This design was run with a modified .lib file in place of the original IHP SG13G2 PDK's. Gate delays, capacitances and power were changed (see the excerpt below), so these are not the results of the original IHP SG13G2. The PDK's .lef, .gds and wire RC files are unchanged.

===== src/rtl/mem_access_unit.sv =====
// mem_access_unit: load/store front end to data_mem with sub-word RMW and load extension.
// Define MAU_ALIGN_TRAP_EN to trap misaligned requests instead of force-aligning them.
module mem_access_unit #(
  parameter int WIDTH              = 32,
  parameter int DATA_MEM_ADDR_BITS = 32
) (
  input  logic                          clk,
  input  logic                          reset,
  input  logic                          req_valid,
  output logic                          req_ready,
  input  logic                          req_we,
  input  logic [1:0]                    req_size,
  input  logic                          req_unsigned,
  input  logic [WIDTH-1:0]              req_addr,
  input  logic [WIDTH-1:0]              req_wdata,
  output logic                          rsp_valid,
  input  logic                          rsp_ready,
  output logic [WIDTH-1:0]              rsp_rdata,
  output logic                          rsp_err,
  output logic                          mem_en,
  output logic                          mem_we,
  output logic [DATA_MEM_ADDR_BITS-1:0] mem_adr,
  output logic [WIDTH-1:0]              mem_wdata,
  input  logic [WIDTH-1:0]              mem_rdata
);
  typedef enum logic [1:0] {IDLE, RD, WR, RESP} state_t;
  state_t state_q, state_d;
  logic [WIDTH-1:0] addr_q, addr_d, wdata_q, wdata_d, rword_q, rword_d, rdata_q, rdata_d;
  logic [1:0] size_q, size_d;
  logic we_q, we_d, uns_q, uns_d, err_q, err_d;
  logic half, word, trap;
  logic [WIDTH-1:0] addr_al, ext, lane_mask, merged;
  logic [4:0] sh;
  logic [7:0] b;
  logic [15:0] h;

  assign word = req_size[1];
  assign half = req_size == 2'b01;
`ifdef MAU_ALIGN_TRAP_EN
  assign trap    = (half & req_addr[0]) | (word & |req_addr[1:0]);
  assign addr_al = req_addr;
`else
  assign trap    = 1'b0;
  assign addr_al = {req_addr[WIDTH-1:2], word ? 2'b00 : {req_addr[1], half ? 1'b0 : req_addr[0]}};
`endif

  // Big-endian lanes: offset 0 is the most significant lane, so shift by (3-offset) lanes.
  assign sh        = size_q == 2'b00 ? {~addr_q[1:0], 3'b000} : {~addr_q[1], 4'b0000};
  assign b         = 8'(mem_rdata >> sh);
  assign h         = 16'(mem_rdata >> sh);
  assign ext       = size_q[1] ? mem_rdata
                   : size_q[0] ? {{16{~uns_q & h[15]}}, h} : {{24{~uns_q & b[7]}}, b};
  assign lane_mask = size_q[0] ? 32'h0000_FFFF << sh : 32'h0000_00FF << sh;
  assign merged    = size_q[1] ? wdata_q : (rword_q & ~lane_mask) | ((wdata_q << sh) & lane_mask);

  always_comb begin
    state_d = state_q;
    addr_d  = addr_q;
    wdata_d = wdata_q;
    rword_d = rword_q;
    rdata_d = rdata_q;
    size_d  = size_q;
    we_d    = we_q;
    uns_d   = uns_q;
    err_d   = err_q;
    unique case (state_q)
      IDLE: if (req_valid) begin
        addr_d  = addr_al;
        wdata_d = req_wdata;
        size_d  = req_size;
        we_d    = req_we;
        uns_d   = req_unsigned;
        rdata_d = '0;
        err_d   = trap;
        state_d = trap ? RESP : (req_we & word) ? WR : RD;
      end
      RD: begin
        rword_d = mem_rdata;
        rdata_d = we_q ? '0 : ext;
        state_d = we_q ? WR : RESP;
      end
      WR:   state_d = RESP;
      RESP: state_d = rsp_ready ? IDLE : RESP;
      default: state_d = IDLE;
    endcase
  end

  always_ff @(posedge clk) begin
    if (reset) begin
      state_q <= IDLE;
      addr_q  <= '0;
      wdata_q <= '0;
      rword_q <= '0;
      rdata_q <= '0;
      size_q  <= '0;
      we_q    <= 1'b0;
      uns_q   <= 1'b0;
      err_q   <= 1'b0;
    end else begin
      state_q <= state_d;
      addr_q  <= addr_d;
      wdata_q <= wdata_d;
      rword_q <= rword_d;
      rdata_q <= rdata_d;
      size_q  <= size_d;
      we_q    <= we_d;
      uns_q   <= uns_d;
      err_q   <= err_d;
    end
  end

  assign req_ready = state_q == IDLE;
  assign rsp_valid = state_q == RESP;
  assign rsp_rdata = rdata_q;
  assign rsp_err   = err_q;
  assign mem_en    = (state_q == RD || state_q == WR) & ~reset;
  assign mem_we    = (state_q == WR) & ~reset;
  assign mem_adr   = DATA_MEM_ADDR_BITS'(addr_q >> 2);
  assign mem_wdata = state_q == WR ? merged : '0;
endmodule


===== config.mk =====
export PLATFORM = ihp-sg13g2
export DESIGN_NAME = mem_access_unit
export DESIGN_NICKNAME = d
export VERILOG_FILES = /design/src/rtl/mem_access_unit.sv
export SDC_FILE = /design/constraint.sdc
export NUM_CORES = 1
export LEC_CHECK = 0
export ABC_AREA = 0
export BUFFER_PORTS_ARGS = -buffer_cell sg13g2_buf_1
export CAP_MARGIN = 20
export CELL_PAD_IN_SITES_DETAIL_PLACEMENT = 1
export CELL_PAD_IN_SITES_GLOBAL_PLACEMENT = 2
export CORE_MARGIN = 18
export CORE_UTILIZATION = 34
export DETAILED_ROUTE_END_ITERATION = 8
export GPL_ROUTABILITY_DRIVEN = 1
export LIB_FILES = /design/modified/sg13g2_stdcell_typ_1p20V_25C.lib
export PLACE_DENSITY_LB_ADDON = 0.2
export SLEW_MARGIN = 25
export SYNTH_ARGS = -nofsm -noshare
export SYNTH_HDL_FRONTEND = slang
export SYNTH_SLANG_ARGS = --single-unit

===== constraint.sdc =====
create_clock -name clk -period 0.8 [get_ports clk]
set_input_delay 0.04 -clock clk [delete_from_list [all_inputs] [get_ports clk]]
set_output_delay 0.04 -clock clk [all_outputs]
set_load 0.005 [all_outputs]

===== ihp-sg13g2_excerpts/config.mk =====
# From ihp-sg13g2/config.mk (excerpt)
# The design's config.mk overrides what is set with ?=.
export DONT_USE_CELLS += \
sg13g2_lgcp_1 \
sg13g2_sighold \
sg13g2_slgcp_1 \
sg13g2_dfrbp_2
export CORE_MARGIN ?= 17.5
export PLACE_DENSITY ?= 0.65
export MIN_ROUTING_LAYER    ?= Metal2
export MAX_ROUTING_LAYER    ?= Metal5

===== ihp-sg13g2_excerpts/tech.lef =====
# From ihp-sg13g2/lef/sg13g2_tech.lef (excerpt)
LAYER Metal1
  TYPE ROUTING ;
  DIRECTION HORIZONTAL ;
  PITCH 0.42 ;
  WIDTH 0.16 ;
END Metal1
LAYER Metal2
  TYPE ROUTING ;
  DIRECTION VERTICAL ;
  PITCH 0.48 ;
  WIDTH 0.20 ;
END Metal2
LAYER Metal3
  TYPE ROUTING ;
  DIRECTION HORIZONTAL ;
  PITCH 0.42 ;
  WIDTH 0.20 ;
END Metal3
LAYER Metal4
  TYPE ROUTING ;
  DIRECTION VERTICAL ;
  PITCH 0.48 ;
  WIDTH 0.20 ;
END Metal4
LAYER Metal5
  TYPE ROUTING ;
  DIRECTION HORIZONTAL ;
  PITCH 0.42 ;
  WIDTH 0.20 ;
END Metal5
# From ihp-sg13g2/lef/sg13g2_stdcell.lef (excerpt)
SITE CoreSite
  CLASS CORE ;
  SIZE 0.48 BY 3.78 ;
END CoreSite

===== ihp-sg13g2_excerpts/setRC.tcl =====
# From ihp-sg13g2/setRC.tcl (excerpt)
# kohm/um and pF/um, for estimates until the routed wires are extracted.
set_layer_rc -layer Metal2 -resistance 2.53519E-03 -capacitance 1.69121E-04
set_layer_rc -layer Metal3 -resistance 1.54329E-03 -capacitance 1.82832E-04
set_layer_rc -layer Metal4 -resistance 6.31424E-04 -capacitance 1.66454E-04
set_layer_rc -layer Metal5 -resistance 6.84051E-04 -capacitance 8.57431E-05
set_wire_rc -signal -resistance 2.07259E-03 -capacitance 1.73072E-04
set_wire_rc -clock -resistance 2.48603E-03 -capacitance 1.44812E-04

===== ihp-sg13g2_excerpts/modified/cells.lib =====
/* modified .lib: these are not the original PDK's values */
/* Excerpt of the modified library that the flow read. Cells: for some kinds of gate, the type with
   the most total area after synthesis of run 1. It also covers part of the worst setup path after
   layout of run 1. Delay tables are given for some arcs of that path, cut to the rows and columns
   near its slews and loads. Of an arc's conditions, only those that set its delay on the path are
   kept. The other tables are samples, cut to their first index points. Other cells, attributes and
   tables are omitted. */
/* /design/modified/sg13g2_stdcell_typ_1p20V_25C.lib (modified) */
library (sg13g2_stdcell_typ_1p20V_25C) {
  delay_model : table_lookup;
  capacitive_load_unit (1,pf);
  leakage_power_unit : "1pW";
  time_unit : "1ns";
  voltage_unit : "1V";
  input_threshold_pct_fall : 50;
  input_threshold_pct_rise : 50;
  nom_voltage : 1.2;
  output_threshold_pct_fall : 50;
  output_threshold_pct_rise : 50;
  slew_lower_threshold_pct_fall : 20;
  slew_lower_threshold_pct_rise : 20;
  slew_upper_threshold_pct_fall : 80;
  slew_upper_threshold_pct_rise : 80;
  power_lut_template (POWER_7x7ds1) {
    variable_1 : input_transition_time;
    variable_2 : total_output_net_capacitance;
  }
  lu_table_template (TIMING_DELAY_7x7ds1) {
    variable_1 : input_net_transition;
    variable_2 : total_output_net_capacitance;
  }
  power_lut_template (passive_POWER_7x1ds1) {
    variable_1 : input_transition_time;
  }
  cell (sg13g2_a21oi_1) {
    area : 9.072;
    cell_leakage_power : 48.0803;
    pin (Y) {
      direction : "output";
      function : "!((A1*A2)+B1)";
      timing () {
        related_pin : "A1";
        timing_sense : negative_unate;
        timing_type : combinational;
        cell_rise (TIMING_DELAY_7x7ds1) {
          index_1 ("0.0186, 0.0966, 0.174");
          index_2 ("0.001, 0.0234, 0.039");
          values ( \
            "0.0318989, 0.121518, 0.18274", \
            "0.0494005, 0.14359, 0.205101", \
            "0.0589809, 0.162147, 0.224441" \
          );
        }
      }
      internal_power () {
        related_pin : "B1";
        rise_power (POWER_7x7ds1) {
          index_1 ("0.0186, 0.0966, 0.174");
          index_2 ("0.001, 0.0234, 0.039");
          values ( \
            "0.00242526, 0.00290915, 0.00286451", \
            "0.00236097, 0.00264001, 0.00269195", \
            "0.00252751, 0.00255723, 0.00262158" \
          );
        }
      }
    }
    pin (A1) {
      direction : "input";
      capacitance : 0.00256183;
      rise_capacitance : 0.00253803;
      fall_capacitance : 0.00258563;
    }
    pin (A2) {
      direction : "input";
      capacitance : 0.00259207;
      rise_capacitance : 0.00263145;
      fall_capacitance : 0.00255269;
    }
    pin (B1) {
      direction : "input";
      capacitance : 0.00244655;
      rise_capacitance : 0.00250648;
      fall_capacitance : 0.00238662;
    }
  }
  cell (sg13g2_and2_1) {
    area : 9.072;
    cell_leakage_power : 85.3182;
    pin (X) {
      direction : "output";
      function : "(A*B)";
      timing () {
        related_pin : "A";
        timing_sense : positive_unate;
        timing_type : combinational;
        cell_rise (TIMING_DELAY_7x7ds1) {
          index_1 ("0.0186, 0.0966");
          index_2 ("0.001, 0.0234, 0.039");
          values ( \
            "0.0596677, 0.121574, 0.160907", \
            "0.0886385, 0.151421, 0.190685" \
          );
        }
      }
    }
    pin (A) {
      direction : "input";
      capacitance : 0.00241543;
      rise_capacitance : 0.00241715;
      fall_capacitance : 0.0024137;
    }
    pin (B) {
      direction : "input";
      capacitance : 0.00240931;
      rise_capacitance : 0.00246002;
      fall_capacitance : 0.0023586;
    }
  }
  cell (sg13g2_buf_1) {
    area : 7.2576;
    cell_leakage_power : 71.7061;
    pin (X) {
      direction : "output";
      function : "A";
    }
    pin (A) {
      direction : "input";
      capacitance : 0.00167491;
      rise_capacitance : 0.00169662;
      fall_capacitance : 0.0016532;
    }
  }
  cell (sg13g2_buf_2) {
    area : 9.072;
    pin (X) {
      direction : "output";
      function : "A";
      timing () {
        related_pin : "A";
        timing_sense : positive_unate;
        timing_type : combinational;
        cell_rise (TIMING_DELAY_7x7ds1) {
          index_1 ("0.0966, 0.174");
          index_2 ("0.001, 0.0468");
          values ( \
            "0.0476893, 0.0840087", \
            "0.0600438, 0.0971188" \
          );
        }
      }
    }
    pin (A) {
      direction : "input";
      capacitance : 0.00193825;
      rise_capacitance : 0.00197062;
      fall_capacitance : 0.00190588;
    }
  }
  cell (sg13g2_dfrbpq_1) {
    area : 48.9888;
    cell_leakage_power : 255.258;
    pin (Q) {
      direction : "output";
      function : "IQ";
    }
    pin (CLK) {
      direction : "input";
      capacitance : 0.00185569;
      rise_capacitance : 0.00198946;
      fall_capacitance : 0.00169961;
      internal_power () {
        rise_power (passive_POWER_7x1ds1) {
          index_1 ("0.0186, 0.0966");
          values ( \
            "0.0119305, 0.0115133" \
          );
        }
      }
    }
    pin (D) {
      direction : "input";
      capacitance : 0.000951145;
      rise_capacitance : 0.000944385;
      fall_capacitance : 0.000957912;
    }
    pin (RESET_B) {
      direction : "input";
      capacitance : 0.00340806;
      rise_capacitance : 0.00341472;
      fall_capacitance : 0.00340251;
    }
    ff (IQ,IQN) {
      clear : "RESET_B'";
      clocked_on : "CLK";
      next_state : "D";
    }
  }
  cell (sg13g2_dfrbpq_2) {
    area : 50.8032;
    pin (Q) {
      direction : "output";
      function : "IQ";
      timing () {
        related_pin : "CLK";
        timing_sense : non_unate;
        timing_type : rising_edge;
        cell_fall (TIMING_DELAY_7x7ds1) {
          index_1 ("0.0186, 0.0966");
          index_2 ("0.001, 0.0468, 0.078");
          values ( \
            "0.101746, 0.139793, 0.161179", \
            "0.124668, 0.162671, 0.18408" \
          );
        }
      }
    }
    pin (CLK) {
      direction : "input";
      capacitance : 0.00186197;
      rise_capacitance : 0.00199598;
      fall_capacitance : 0.00170563;
    }
    pin (D) {
      direction : "input";
      capacitance : 0.000953598;
      rise_capacitance : 0.000946931;
      fall_capacitance : 0.000960271;
    }
    pin (RESET_B) {
      direction : "input";
      capacitance : 0.00343758;
      rise_capacitance : 0.00344452;
      fall_capacitance : 0.0034318;
    }
    ff (IQ,IQN) {
      clear : "RESET_B'";
      clocked_on : "CLK";
      next_state : "D";
    }
  }
  cell (sg13g2_inv_1) {
    area : 5.4432;
    cell_leakage_power : 42.8422;
    pin (Y) {
      direction : "output";
      function : "!(A)";
      timing () {
        related_pin : "A";
        timing_sense : negative_unate;
        timing_type : combinational;
        cell_rise (TIMING_DELAY_7x7ds1) {
          index_1 ("0.0186, 0.0966, 0.174");
          index_2 ("0.001, 0.0234, 0.039");
          values ( \
            "0.0135727, 0.056032, 0.0845704", \
            "0.02629, 0.0840701, 0.113746", \
            "0.0326431, 0.10628, 0.139416" \
          );
        }
      }
    }
    pin (A) {
      direction : "input";
      capacitance : 0.00200722;
      rise_capacitance : 0.00204344;
      fall_capacitance : 0.001971;
    }
  }
  cell (sg13g2_mux2_1) {
    area : 18.144;
    cell_leakage_power : 135.486;
    pin (X) {
      direction : "output";
      function : "(!S*A0)+(S*A1)";
      timing () {
        related_pin : "S";
        timing_sense : negative_unate;
        timing_type : combinational;
        when : "(A0 * !A1)";
        cell_rise (TIMING_DELAY_7x7ds1) {
          index_1 ("0.0186, 0.0966");
          index_2 ("0.001, 0.0234");
          values ( \
            "0.0635591, 0.101642", \
            "0.0818747, 0.120015" \
          );
        }
      }
    }
    pin (A0) {
      direction : "input";
      capacitance : 0.00191858;
      rise_capacitance : 0.00194788;
      fall_capacitance : 0.00188928;
    }
    pin (A1) {
      direction : "input";
      capacitance : 0.00199038;
      rise_capacitance : 0.00201956;
      fall_capacitance : 0.0019612;
    }
    pin (S) {
      direction : "input";
      capacitance : 0.00348471;
      rise_capacitance : 0.00351665;
      fall_capacitance : 0.00345278;
    }
  }
  cell (sg13g2_nand2_1) {
    area : 7.2576;
    cell_leakage_power : 35.7481;
    pin (Y) {
      direction : "output";
      function : "!(A*B)";
      timing () {
        related_pin : "A";
        timing_sense : negative_unate;
        timing_type : combinational;
        cell_rise (TIMING_DELAY_7x7ds1) {
          index_1 ("0.0186, 0.0966, 0.174");
          index_2 ("0.001, 0.0234");
          values ( \
            "0.0188559, 0.072094", \
            "0.0362756, 0.107496", \
            "0.0449688, 0.135546" \
          );
        }
      }
      internal_power () {
        related_pin : "B";
        rise_power (POWER_7x7ds1) {
          index_1 ("0.0186, 0.0966");
          index_2 ("0.001, 0.0234");
          values ( \
            "0.0022826, 0.00245524", \
            "0.00210409, 0.00229595" \
          );
        }
      }
    }
    pin (A) {
      direction : "input";
      capacitance : 0.00219331;
      rise_capacitance : 0.00222501;
      fall_capacitance : 0.00216161;
    }
    pin (B) {
      direction : "input";
      capacitance : 0.00226337;
      rise_capacitance : 0.00235298;
      fall_capacitance : 0.00217375;
    }
  }
  cell (sg13g2_nor2_1) {
    area : 7.2576;
    cell_leakage_power : 42.291;
    pin (Y) {
      direction : "output";
      function : "!(A+B)";
    }
    pin (A) {
      direction : "input";
      capacitance : 0.00206766;
      rise_capacitance : 0.00204828;
      fall_capacitance : 0.00208704;
    }
    pin (B) {
      direction : "input";
      capacitance : 0.00198496;
      rise_capacitance : 0.00203508;
      fall_capacitance : 0.00193483;
    }
  }
  cell (sg13g2_nor2_2) {
    area : 10.8864;
    pin (Y) {
      direction : "output";
      function : "!(A+B)";
      timing () {
        related_pin : "A";
        timing_sense : negative_unate;
        timing_type : combinational;
        cell_fall (TIMING_DELAY_7x7ds1) {
          index_1 ("0.0186, 0.0966");
          index_2 ("0.001, 0.0234");
          values ( \
            "0.0127682, 0.0274411", \
            "0.0264005, 0.0496616" \
          );
        }
      }
    }
    pin (A) {
      direction : "input";
      capacitance : 0.00394626;
      rise_capacitance : 0.00391517;
      fall_capacitance : 0.00397735;
    }
    pin (B) {
      direction : "input";
      capacitance : 0.00381094;
      rise_capacitance : 0.00391076;
      fall_capacitance : 0.00371111;
    }
  }
  cell (sg13g2_o21ai_1) {
    area : 9.072;
    cell_leakage_power : 56.988;
    pin (Y) {
      direction : "output";
      function : "!((A1+A2)*B1)";
      timing () {
        related_pin : "A1";
        timing_sense : negative_unate;
        timing_type : combinational;
        cell_rise (TIMING_DELAY_7x7ds1) {
          index_1 ("0.0186, 0.0966");
          index_2 ("0.001, 0.0234");
          values ( \
            "0.0561469, 0.187847", \
            "0.0800926, 0.215067" \
          );
        }
      }
    }
    pin (A1) {
      direction : "input";
      capacitance : 0.00266352;
      rise_capacitance : 0.0027367;
      fall_capacitance : 0.00259035;
    }
    pin (A2) {
      direction : "input";
      capacitance : 0.00263907;
      rise_capacitance : 0.00278676;
      fall_capacitance : 0.00249139;
    }
    pin (B1) {
      direction : "input";
      capacitance : 0.00253561;
      rise_capacitance : 0.0026067;
      fall_capacitance : 0.00246452;
    }
  }
  cell (sg13g2_or2_1) {
    area : 9.072;
    cell_leakage_power : 86.1713;
    pin (X) {
      direction : "output";
      function : "(A+B)";
    }
    pin (A) {
      direction : "input";
      capacitance : 0.00246875;
      rise_capacitance : 0.0024593;
      fall_capacitance : 0.00247819;
    }
    pin (B) {
      direction : "input";
      capacitance : 0.00229712;
      rise_capacitance : 0.00234896;
      fall_capacitance : 0.00224527;
    }
  }
  cell (sg13g2_or3_1) {
    area : 12.7008;
    pin (X) {
      direction : "output";
      function : "(A+B+C)";
      timing () {
        related_pin : "B";
        timing_sense : positive_unate;
        timing_type : combinational;
        cell_fall (TIMING_DELAY_7x7ds1) {
          index_1 ("0.0186, 0.0966, 0.174");
          index_2 ("0.001, 0.0234, 0.039");
          values ( \
            "0.116577, 0.184816, 0.219249", \
            "0.142208, 0.21069, 0.245494", \
            "0.161224, 0.231145, 0.26618" \
          );
        }
      }
    }
    pin (A) {
      direction : "input";
      capacitance : 0.00259423;
      rise_capacitance : 0.00260481;
      fall_capacitance : 0.00258366;
    }
    pin (B) {
      direction : "input";
      capacitance : 0.00252763;
      rise_capacitance : 0.00256438;
      fall_capacitance : 0.00249088;
    }
    pin (C) {
      direction : "input";
      capacitance : 0.00240308;
      rise_capacitance : 0.00249939;
      fall_capacitance : 0.00230678;
    }
  }
  cell (sg13g2_tiehi) {
    area : 7.2576;
    cell_leakage_power : 42.9689;
    pin (L_HI) {
      direction : "output";
      function : "1";
    }
  }
}

(results with the modified .lib)
==> Word-level counts from Yosys, hierarchy flattened <==
Index checks and enable logic that the tools add are counted.
{ "totals": {"reg_bits": 134, "inputBits": 104} }
{ "op_classes": {"eq_ne": 5, "shift": 4, "muxes": 16, "n_bitwise": 13, "reduce_logical": 6} }
{ "op_table": {"columns": ["cell", "count"], "rows": [
  ["$mux W32", 7],
  ["$and A32 B32 Y32", 2],
  ["$pmux W32 S2", 1],
  ["$not A32 Y32", 1],
  ["$or A32 B32 Y32", 1],
  ["$shl A16 B5 Y32 const A", 1],
  ["$shl A32 B5 Y32", 1],
  ["$shl A8 B5 Y32 const A", 1],
  ["$shr A32 B5 Y16", 1],
  ["$mux W2", 4],
  ["$pmux W2 S4", 1],
  ["$and A1 B1 Y1", 5],
  ["$mux W5", 1],
  ["$eq A2 B1 Y1 const B", 2],
  ["$eq A2 B2 Y1 const B", 2],
  ["$logic_not A2 Y1", 2],
  ["$reduce_and A2 Y1", 2],
  ["$not A1 Y1", 3],
  ["$mux W1", 2],
  ["$ne A2 B2 Y1 const B", 1],
  ["$not A2 Y2", 1],
  ["$reduce_bool A2 Y1", 1],
  ["$logic_or A1 B1 Y1", 1]
]} }

==> Longest topological paths before layout <==
Gate-level depths: netlist of run 1.
{ "depth": {"depth_word": 9, "ltp_mapped": 9, "ltp_nobuf": 4} }

==> Worst setup path after synthesis of run 1 <==
No wires, ideal clock.
{ "synth_path": {"kind": "register -> register", "startpoint": "reg state_q[0]", "endpoint": "reg rdata_q[21] (netlist: rsp_rdata[21])", "setup_ps": 70, "arrival_time_ps": 592, "required_ps": 730, "slack_ps": 139, "path_stages_with_launch": 10, "period_less_slack_ps": 661, "path_cell_list": "dfrbpq_1 -> buf_8 -> nand2b_1 -> buf_4 -> or2_1 -> buf_4 -> or4_1 -> buf_4 -> buf_8 -> nand2_2"} }
{ "synth_between": {"elab_chain_len": 3} }
{ "synth_rtl": {"columns": ["item", "line_no", "text"], "rows": [
  ["start, declared", "27", "state_t state_q, state_d;"],
  ["start signal, assigned", "100", "state_q <= state_d;"],
  ["$eq A2 B1 Y1 / $logic_not A2 Y1 (equally long branches)", "66", "unique case (state_q)"],
  ["$reduce_bool A2 Y1 (no line) / $ne A2 B2 Y1 (equally long branches)", null, null],
  ["$reduce_and A2 Y1 (no line)", null, null],
  ["end signal, assigned", "104", "rdata_q <= rdata_d;"],
  ["end, declared", "28", "logic [WIDTH-1:0] addr_q, addr_d, wdata_q, wdata_d, rword_q, rword_d, rdata_q, rdata_d;"]
]} }
Parallel ways exist; a longest one is shown, timed or not.
A chain may end at the register's enable or synchronous reset.

==> Worst setup path after layout of run 1 <==
{ "layout_path": {"startpoint": "reg addr_q[0]", "endpoint": "out mem_wdata[25]"} }
{ "layout_between": {"elab_chain_len": 9} }
{ "layout_rtl": {"columns": ["item", "line_no", "text"], "rows": [
  ["start, declared", "28", null],
  ["start signal, assigned", "101", "addr_q <= addr_d;"],
  ["$not A2 Y2 *", "48", "assign sh = size_q == 2'b00 ? {~addr_q[1:0], 3'b000} : {~addr_q[1], 4'b0000};"],
  ["$mux W5 *", "48", null],
  ["$shl A16 B5 Y32 / $shl A8 B5 Y32 (equally long branches)", "53", "assign lane_mask = size_q[0] ? 32'h0000_FFFF << sh : 32'h0000_00FF << sh;"],
  ["$mux W32", "53", null],
  ["$not A32 Y32", "54", "assign merged = size_q[1] ? wdata_q : (rword_q & ~lane_mask) | ((wdata_q << sh) & lane_mask);"],
  ["$and A32 B32 Y32", "54", null],
  ["$or A32 B32 Y32 *", "54", null],
  ["$mux W32 *", "54", null],
  ["$mux W32 *", "119", "assign mem_wdata = state_q == WR ? merged : '0;"],
  ["end, declared", "23", "output logic [WIDTH-1:0] mem_wdata,"]
]} }
Mark *: on every way between the ends. The rest lies on a longest branch, timed or not.

==> Cells and area after synthesis of run 1, for the excerpt's cell types <==
{ "synth_cells_by_type": {"columns": ["cell_type", "count", "total_area_um2"], "rows": [
  ["dfrbpq_1", 134, 6564.5],
  ["nand2_1", 223, 1618.4],
  ["a21oi_1", 131, 1188.4],
  ["buf_1", 94, 682.2],
  ["o21ai_1", 67, 607.8],
  ["and2_1", 34, 308.4],
  ["mux2_1", 11, 199.6],
  ["nor2_1", 25, 181.4],
  ["buf_2", 10, 90.7],
  ["or2_1", 6, 54.4],
  ["inv_1", 6, 32.7],
  ["or3_1", 1, 12.7],
  ["tiehi", 1, 7.3],
  ["types not in the excerpt (17)", 136, 1572.4],
  ["all cells", 879, 13121.1]
]} }

==> Worst setup path after layout of run 1, arc by arc <==
Extracted parasitics: loads include the wires, and delays are computed at the effective capacitance, not at the whole load.
{ "layout_path_start": {"kind": "register -> output", "launch_clock_arrival_ns": 0.1520} }
{ "layout_path_arcs": {"columns": ["cell_type", "pins", "edge_in_out", "wire_delay_in_ns", "input_slew_ns", "fanout", "load_cap_pF", "arc_delay_ns"], "rows": [
  ["dfrbpq_2", "CLK -> Q", "rise -> fall", 0.0000, 0.0107, 4, 0.0168, 0.1124],
  ["or3_1", "B -> X", "fall -> fall", 0.0002, 0.0236, 1, 0.0035, 0.1257],
  ["buf_2", "A -> X", "fall -> fall", 0.0000, 0.0319, 3, 0.0178, 0.0457],
  ["buf_2", "A -> X", "fall -> fall", 0.0003, 0.0201, 2, 0.0073, 0.0358],
  ["mux2_1", "S -> X", "fall -> rise", 0.0001, 0.0124, 2, 0.0097, 0.0769],
  ["nor2_2", "A -> Y", "rise -> fall", 0.0001, 0.0305, 1, 0.0044, 0.0173],
  ["o21ai_1", "A1 -> Y", "fall -> rise", 0.0000, 0.0109, 1, 0.0136, 0.1279],
  ["buf_2", "A -> X", "rise -> rise", 0.0003, 0.1395, 1, 0.0130, 0.0640]
]} }
{ "layout_capture": {"arrival_time_ns": 0.7591, "required_ns": 0.7600, "slack_ns": 0.0009} }

(results with the modified .lib)
==> impl_metrics.csv, run 1 <==
group,metric,value,unit
outcome,status,"finished with violations",
outcome,failed_checks,"fanout limit",
floorplanning,die_x,232,um
timing,drv_fanout,1,
timing,setup_viol,0,
critical_path,r2r_start,"state_q[0]",
floorplanning,taps,0,
yosys,synth_cells,879,
yosys,syn-cell-area,0.0131,sq mm
floorplanning,io_pins,205,
placement,hpwl,30.8,mm
timing,slew_headroom,0.937,
timing,setup_slack,0.903,ps
yosys,ys_seq_elements,134,
pwr,power,23.6,mW
critical_path,startpoint,"addr_q[0]",
timing,rsz0062_at_grt,"true",
critical_path,crit_required,760,ps
route,dr.pass1.iters,4,
global_route,grt_usage,0.0948,
global_route,antenna_found_initial,0,
cts,cts-htree-levels,5,
cts,insertion_delay,150,ps
timing,final_max_slew_viol_count,0,
timing,period_share,0.999,
cts,clock_path_buffers,3,
route,postRouteAntennaNets,0,
global_route,overflow,0,
timing,worstMarginPinSlew,158,ps
timing,fmax,1250,MHz
floorplanning,dieArea,0.0540,sq mm
finish,drive_gt1_frac,0.110,
critical_path,cp-end-kind,"output port",
route,route.vias.total,7319,
floorplanning,start_util,0.348,
cts,root_buffer,"buf_8",
route,wl_per_cell,28.6,um
timing,hold_violations,0,
pwr,p_leak,824,nW
yosys,yosysWarnings,1,
cts,cts_tree,"built",
floorplanning,die_h,232,um
yosys,seq_area_frac_synth,0.500,
finish,fin_nets,1467,
timing,period_minus_slack,799,ps
hold_path,hold_start,"req_addr[0]",
timing,finClkSkew,2.70,ps
yosys,yosysUniqueCellTypes,30,
cts,cts_sinks,134,
critical_path,cp.arrival,760,ps
global_route,grt_max_degree,17,
critical_path,crit_path_max_fanout,4,
placement,place_ws,17.2,ps
route,drt_iter0_drc,287,
pwr,ir_drop,47400,uV
global_route,grt_pass1_wl,58.0,mm
placement,portBuffers,201,
cts,path_clk_slew,10,ps
pwr,p_per_area,1270,mW/mm^2
finish,syn_to_final_growth,42.1,%
cts,numCtsBuffers,49,
route,drc_errors,0,
yosys,synth_area_per_cell,14.9,sq um
hold_path,hold_path_class,"in -> reg",
critical_path,path_class,"reg -> out",
placement,place.gp.congestion,0.562,
floorplanning,num_rows,51,
finish,diodes,0,
critical_path,start_kind,"flip-flop",
route,wl,39.2,mm
floorplanning,core-area,0.0378,sq mm
flow_run,max-cap-violations,0,
route,viasPerCell,5.35,
timing,setup-tns-final,0,ps
global_route,grt_pass1_vias,8058,
## area by class of cell
type                    instances  area (sq um)
clock buffers                  55          1560
fillers                      2698         19100
inverters                       6          34.5
multi-input cells             626          5750
flip-flops and latches        134          6570
tie cells                     137           994
repair buffers                409          3740
## sequential cells by signal, summed over array words and instances, names as in the netlist
| register | cells |
|---|---|
| wdata_q | 32 |
| rsp_rdata | 32 |
| we_q | 1 |
| rword_q | 32 |
| state_q | 2 |
| addr_q | 32 |
| uns_q | 1 |
| size_q | 2 |
## kinds of logic after synthesis
group,count (synthesis),share of synthesized area
AO/OA/AOI/OAI,243,0.181
flip-flops,134,0.500
other,2,0.00111
AND/OR/NAND/NOR,371,0.229
multiplexers,12,0.0181
buffers and inverters,117,0.0712
## cell usage in the layout, fill, tap and decap left out, types with 2 or more instances in the layout
cell type / synthesis / layout
buf_2: 10 / 36
nor2_1: 25 / 17
nand2_1: 223 / 215
mux2_1: 11 / 11
tielo: 1 / 3
and2_2: 0 / 2
o21ai_1: 67 / 67
nor3_1: 3 / 2
dlygate4sd3_1: 0 / 64
dfrbpq_2: 0 / 5
dfrbpq_1: 134 / 129
nor2_2: 0 / 8
a221oi_1: 14 / 14
buf_1: 94 / 304
or2_1: 6 / 6
tiehi: 1 / 134
nand3_1: 26 / 26
nand4_1: 7 / 7
and2_1: 34 / 32
a21o_1: 10 / 10
buf_8: 3 / 39
a21oi_1: 131 / 117
buf_4: 4 / 5
nor2b_1: 2 / 2
nand2b_1: 23 / 23
nand2_2: 10 / 18
nand3b_1: 9 / 9
a22oi_1: 17 / 17
buf_16: 0 / 16
a21oi_2: 4 / 18
inv_1: 6 / 5
## worst paths after layout
kind         slack, ps       endpoint  cells past startpoint
max                0.9  mem_wdata[25]                      7
min                 10      addr_q[0]                      3
max reg2reg         90  rsp_rdata[20]                      7
min reg2reg        170     addr_q[13]                      2
## critical path, stage by stage, from the launching register on
cell,delay [ps]
dfrbpq_2,110
or3_1,130
buf_2,50
buf_2,40
mux2_1,80
nor2_2,20
o21ai_1,130
buf_2,60
## report_power, final
group | internal, mW | switching (mW)
clock | 8.41 | 2.06
combinational | 1.28 | 1.18
sequential | 10.5 | 0.178
total | 20.2 | 3.42
## routing by layer
layer | share of wire | global-route usage | wire length [um] | up-vias
Metal4 | 0.0093 | 0 | 366 | 0
Metal2 | 0.51 | 0.223 | 20100 | 3379
Metal5 | 0 | 0 | 0 | -
Metal1 | - | - | - | 3877
Metal3 | 0.48 | 0.163 | 18700 | 63
## repair_timing
action	in CTS	in global routing
gates resized for setup	43	36
setup buffers	23	18
pin swaps	13	26
setup endpoints to repair	32	53
hold buffers	64	0
endpoints found under the hold margin	65	0
## metrics by stage
stage / cells / instance area [sq um] / hold slack [ps] / util
2_1_floorplan: 1014 / 14100 / 106 / -
3_3_place_gp: 1214 / 15500 / 135 / 0.410
3_5_place_dp: 1214 / 15500 / 138 / 0.410
4_1_cts: 1354 / 18400 / 0.304 / 0.488
5_1_grt: 1367 / 18700 / 1.37 / 0.494
6_report: 1367 / 18700 / 11.8 / 0.494
## Yosys cell counts
library cell | instances | area [sq um]
nand2_1 | 223 | 1620
nand2b_1 | 23 | 209
a21oi_1 | 131 | 1190
or2_1 | 6 | 54.4
nand3b_1 | 9 | 114
nor3_1 | 3 | 27.2
o21ai_1 | 67 | 608
or4_1 | 1 | 14.5
nand4_1 | 7 | 76.2
buf_1 | 94 | 682
a21o_1 | 10 | 127
tiehi | 1 | 7.26
a22oi_1 | 17 | 184
mux4_1 | 1 | 38.1
nor2b_1 | 2 | 18.1
dfrbpq_1 | 134 | 6560
buf_2 | 10 | 90.7
nor4_2 | 1 | 21.8
buf_8 | 3 | 70.8
inv_1 | 6 | 32.7
or3_1 | 1 | 12.7
mux2_1 | 11 | 200
nand3_1 | 26 | 236
nor2_1 | 25 | 181
tielo | 1 | 7.26
and2_1 | 34 | 308
nand2_2 | 10 | 109
a21oi_2 | 4 | 58.1
a221oi_1 | 14 | 203
buf_4 | 4 | 58.1
No activity file was read; power rests on OpenSTA's default activity.
==> inputs of run 2 (changes only) <==
--- a/config.mk
+++ b/config.mk
@@ -6,7 +6,7 @@
 export NUM_CORES = 1
 export LEC_CHECK = 0
 export ABC_AREA = 0
-export BUFFER_PORTS_ARGS = -buffer_cell sg13g2_buf_1
+export BUFFER_PORTS_ARGS = -buffer_cell sg13g2_buf_2
 export CAP_MARGIN = 20
 export CELL_PAD_IN_SITES_DETAIL_PLACEMENT = 1
 export CELL_PAD_IN_SITES_GLOBAL_PLACEMENT = 2
==> constraint.sdc (replaced) <==
create_clock -name clk -period 0.9 [get_ports clk]
set_input_delay 0.045 -clock clk [delete_from_list [all_inputs] [get_ports clk]]
set_output_delay 0.045 -clock clk [all_outputs]
set_load 0.005 [all_outputs]
(results with the modified .lib)
==> run 2 against run 1 <==
  * The flow still finishes with violations (fanout limit)
  * Clock skew rose by 0.61 ps
  * Final area fell by 0.69%
  * Largest cell class unchanged
  * Total power decreased by 12%
  * Flip-flop and latch count did not move
  * Combinational power decreased by 13%
  * Highest routed layer is now Metal5
  * Critical path type unchanged
  * Global-route usage hardly changed
  * Routed wire length hardly changed
  * Setup slack better by 72 ps
==> impl_metrics.csv, run 2 (synthesized netlist as in run 1, its figures left out) <==
group,metric,value,unit
outcome,status,"finished with violations",
outcome,failed_checks,"fanout limit",
finish,fillers,2671,
pwr,p_int,17.9,mW
critical_path,r2r_end,"wdata_q[14]",
critical_path,crit_path_max_fanout,8,
route,drt_iter0_drc,279,
cts,path_clk_slew,10,ps
pwr,p_per_area,1130,mW/mm^2
floorplanning,dieArea,0.0540,sq mm
critical_path,path_class,"reg -> out",
finish,layout_commonest_cell,"nand2_1",
global_route,grt_max_degree,17,
floorplanning,taps,0,
route,wl_metal2,19.7,mm
finish,finish.utilization,0.491,
critical_path,r2r_start,"state_q[0]",
pwr,p_leak,841,nW
route,drc_errors,0,
route,wl_metal4,646,um
cts,root_buffer,"buf_8",
critical_path,worstPathCellList,"or3_1, buf_1, buf_4, mux2_1, nor2_1, o21ai_1, buf_2",
pwr,pwr-share-comb,0.103,
timing,slew_headroom,0.932,
flow_run,max-cap-violations,0,
hold_path,min_to,"wdata_q[25]",
global_route,grt_pass1_vias,7992,
pwr,p_sw_frac,0.141,
critical_path,cp.buffers_inverters,3,
floorplanning,die_x,232,um
cts,insertion_delay,150,ps
placement,place_ws,41.3,ps
timing,period_share,0.919,
timing,setup_viol,0,
route,wl_per_cell,29.3,um
placement,portBuffers,201,
global_route,overflow,0,
route,dr.pass1.iters,4,
hold_path,hold_depth,3,
finish,drive_gt1_frac,0.220,
critical_path,r2r_slack,110,ps
finish,fin_nets,1433,
cts,numCtsBuffers,49,
critical_path,slowest_delay,170,ps
cts,cts_sinks,134,
timing,worstMarginPinSlew,172,ps
route,route.vias.total,7257,
floorplanning,io_pins,205,
critical_path,cp-end-kind,"output port",
critical_path,cp_top_family,"simple AND/OR/NAND/NOR gates",
placement,place.gp.congestion,0.559,
finish,diodes,0,
pwr,ir_drop,44500,uV
pwr,clkPwrFrac,0.442,
pwr,seqPwrFrac,0.455,
timing,final_max_slew_viol_count,0,
critical_path,rr_worst_depth,7,
hold_path,hold_path_class,"in -> reg",
cts,cts_tree,"built",
pwr,p_sw,2.94,mW
route,wl,39.1,mm
global_route,antenna_found_initial,0,
floorplanning,num_rows,51,
cts,cts-htree-levels,5,
critical_path,crit_required,850,ps
hold_path,hold_start,"req_wdata[25]",
critical_path,cpMaxStageDelayCell,"or3_1",
timing,period_minus_slack,827,ps
timing,fmax,1210,MHz
floorplanning,start_util,0.348,
critical_path,start_kind,"flip-flop",
placement,hpwl,31.0,mm
critical_path,cp.arrival,780,ps
route,routed-wl-metal3,18.8,mm
global_route,grt_pass1_wl,58.4,mm
finish,syn_to_final_growth,41.2,%
floorplanning,core-area,0.0378,sq mm
critical_path,startpoint,"addr_q[0]",
timing,finClkSkew,3.30,ps
timing,hold_violations,0,
route,postRouteAntennaNets,0,
finish,final_cell_mix,"nand2_1, buf_2, tiehi",
global_route,grt_usage,0.0952,
cts,clock_path_buffers,3,
timing,drv_fanout,1,
route,viasPerCell,5.44,
timing,setup_slack,73.1,ps
floorplanning,die_h,232,um
[run 2: power groups by stage]
stage / clock, mW / combinational, mW / sequential [mW]
6_report: 9.24 / 2.15 / 9.50
5_1_grt: 9.63 / 2.39 / 9.53
4_1_cts: 9.34 / 2.11 / 9.50
3_5_place_dp: 0 / 1.86 / 9.53
3_3_place_gp: 0 / 1.86 / 9.52
2_1_floorplan: 0 / 1.06 / 9.45
[run 2: how the worst max path moves through the flow]
stage | endpoint | slack (ps) | depth (start not counted)
2_1_floorplan | rsp_rdata[21] | 240 | 9
3_3_place_gp | wdata_q[19] | 90 | 7
3_5_place_dp | wdata_q[19] | 40 | 7
4_1_cts | mem_wdata[31] | 3 | 6
5_1_grt | mem_wdata[11] | -5 | 7
6_report | mem_wdata[11] | 70 | 7
[run 2: area by class of cell]
| cell class | count | area, sq um | share of cell area |
|---|---|---|---|
| clock buffer | 55 | 1560 | 0.0841 |
| inverter | 6 | 32.7 | 0.00176 |
| multi-input combinational | 626 | 5640 | 0.304 |
| sequential | 134 | 6570 | 0.355 |
| tie | 137 | 994 | 0.0537 |
| timing repair buffer | 375 | 3730 | 0.201 |
[run 2: tightest hold or removal path, cell delays in order]
cell and delay (ps):
buf_2 30, nand2_1 30, a21oi_1 40
[run 2: what timing repair did]
item	in CTS	in global routing
setup buffers	2	7
pin swaps	1	8
endpoints found under the setup margin	1	40
endpoints found under the hold margin	65	4
cloned	0	0
hold buffers	64	4
resized for setup	1	13
[run 2: layer usage]
layer | vias up | GRT usage | share of wire
Metal2 | 3362 | 0.221 | 0.50
Metal4 | 4 | 0.00105 | 0.017
Metal1 | 3808 | - | -
Metal5 | - | 0 | 0.0010
Metal3 | 83 | 0.165 | 0.48
[run 2: metrics by stage]
| stage | hold slack (ps) | area (sq um) | TNS [ps] | power, mW | cells |
|---|---|---|---|---|---|
| floorplan | 111 | 14100 | 0 | 10.5 | 1014 |
| global route | 0.602 | 18500 | -11.2 | 21.6 | 1333 |
| detailed placement | 147 | 15700 | 0 | 11.4 | 1201 |
| global placement | 143 | 15700 | 0 | 11.4 | 1201 |
| finish | 11.7 | 18500 | 0 | 20.9 | 1333 |
| CTS | 0.331 | 18400 | 0 | 20.9 | 1322 |
==> inputs of run 3 (changes only) <==
--- a/config.mk
+++ b/config.mk
@@ -16,6 +16,7 @@
 export GPL_ROUTABILITY_DRIVEN = 1
 export LIB_FILES = /design/modified/sg13g2_stdcell_typ_1p20V_25C.lib
 export PLACE_DENSITY_LB_ADDON = 0.2
+export RECOVER_POWER = 100
 export SLEW_MARGIN = 25
 export SYNTH_ARGS = -nofsm -noshare
 export SYNTH_HDL_FRONTEND = slang
(results with the modified .lib)
==> run 3 against run 2 <==
  * The run still ends with fanout limit unresolved
  * Non-clock buffer count stayed put
  * Die area stayed put
  * Critical path depth stayed put
  * Combinational power is 4% lower
  * Sequential share of layout area is 0.38 points higher
  * Global-route usage stayed put
  * Critical endpoint is now mem_wdata[30]
  * Largest cell class unchanged
  * Largest power group unchanged
  * Highest routed layer unchanged
==> impl_metrics.csv, run 3 (synthesized netlist as in run 1, its figures left out) <==
group,metric,value,unit
outcome,status,"finished with violations",
outcome,failed_checks,"fanout limit",
cts,root_buffer,"buf_8",
global_route,antenna_found_initial,0,
global_route,grt_pass1_vias,7992,
placement,place.gp.congestion,0.559,
cts,cts_tree,"built",
route,wl,39.1,mm
route,viasPerCell,5.45,
hold_path,hold_start,"req_wdata[25]",
timing,hold_ws,11.4,ps
timing,setup_slack,75.0,ps
pwr,p_per_area,1140,mW/mm^2
timing,finClkSkew,2.87,ps
finish,finish.utilization,0.485,
critical_path,startpoint,"size_q[1]",
critical_path,crit_required,850,ps
floorplanning,dieArea,0.0540,sq mm
pwr,clkPwrFrac,0.444,
critical_path,crit_path_max_fanout,8,
timing,slew_headroom,0.925,
timing,setup_viol,0,
pwr,pwr-share-comb,0.100,
cts,cts-htree-levels,5,
pwr,ir_drop,45100,uV
finish,final_cell_mix,"nand2_1, buf_1, tiehi",
timing,worstMarginPinSlew,188,ps
placement,hpwl,31.0,mm
pwr,seqPwrFrac,0.456,
timing,fmax,1210,MHz
cts,insertion_delay,150,ps
floorplanning,core-area,0.0378,sq mm
floorplanning,die_h,232,um
floorplanning,io_pins,205,
route,wl_per_cell,29.4,um
critical_path,start_kind,"flip-flop",
critical_path,path_class,"reg -> out",
floorplanning,die_x,232,um
flow_run,max-cap-violations,0,
finish,layout_commonest_cell,"nand2_1",
floorplanning,start_util,0.348,
timing,hold_violations,0,
critical_path,cp.arrival,780,ps
finish,syn_to_final_growth,39.7,%
cts,cts_sinks,134,
cts,clock_path_buffers,3,
route,drc_errors,0,
cts,numCtsBuffers,49,
pwr,p_sw_frac,0.141,
pwr,power,20.8,mW
pwr,p_int,17.9,mW
global_route,grt_usage,0.0952,
critical_path,r2r_start,"state_q[0]",
finish,fin_nets,1433,
route,route.vias.total,7270,
route,dr.pass1.iters,4,
timing,drv_fanout,1,
finish,diodes,0,
floorplanning,num_rows,51,
global_route,grt_max_degree,17,
route,postRouteAntennaNets,0,
floorplanning,taps,0,
global_route,overflow,0,
route,drt_iter0_drc,283,
timing,period_minus_slack,825,ps
finish,drive_gt1_frac,0.145,
finish,fillers,2714,
timing,final_max_slew_viol_count,0,
placement,place_ws,41.3,ps
pwr,p_sw,2.93,mW
critical_path,cp-end-kind,"output port",
placement,portBuffers,201,
hold_path,hold_path_class,"in -> reg",
pwr,p_leak,843,nW
cts,path_clk_slew,10,ps
timing,period_share,0.917,
global_route,grt_pass1_wl,58.4,mm
run 3: cell type report:
type | instances | area (sq um) | share of cell area
multi-input cells | 626 | 5610 | 0.306
repair buffers | 375 | 3560 | 0.194
inverters | 6 | 32.7 | 0.00178
tie cells | 137 | 994 | 0.0543
flip-flops and latches | 134 | 6570 | 0.358
clock buffers | 55 | 1560 | 0.0850
run 3: worst max-delay path: stages (launching register included):
cell and delay, ps:
dfrbpq_1 110, or3_1 170, buf_1 40, buf_4 50, mux2_1 70, nor2_1 70
o21ai_1 70, buf_1 50
run 3: path summary, 6_finish.rpt:
check	to	cells after the start	slack [ps]
max	mem_wdata[30]	7	80
min	wdata_q[25]	3	10
max reg2reg	wdata_q[19]	7	110
min reg2reg	addr_q[14]	2	170
run 3: through the flow:
stage	cells	cell area, sq um	TNS, ps
global route	1333	18300	-12.7
global placement	1201	15700	0
finish	1333	18300	0
floorplan	1014	14100	0
CTS	1322	18400	0
detailed placement	1201	15700	0
run 3: per-layer routing:
metal   wire [um]  global-route usage  vias to the layer above
Metal5         43                   0                        -
Metal2      19500               0.221                     3355
Metal3      18900               0.165                      102
Metal1          -                   -                     3808
Metal4        688             0.00105                        5
run 3: power groups by stage:
stage / clock, mW / combinational (mW) / sequential (mW)
floorplan: 0 / 1.06 / 9.45
global placement: 0 / 1.86 / 9.52
detailed placement: 0 / 1.86 / 9.53
CTS: 9.34 / 2.11 / 9.50
global route: 9.63 / 2.31 / 9.53
finish: 9.24 / 2.07 / 9.50
run 3: repair_timing:
action,CTS,global route
setup buffers,2,7
hold buffers,64,4
hold endpoints to repair,65,4
gates resized for setup,1,13
pin swaps,1,8
setup endpoints to repair,1,40
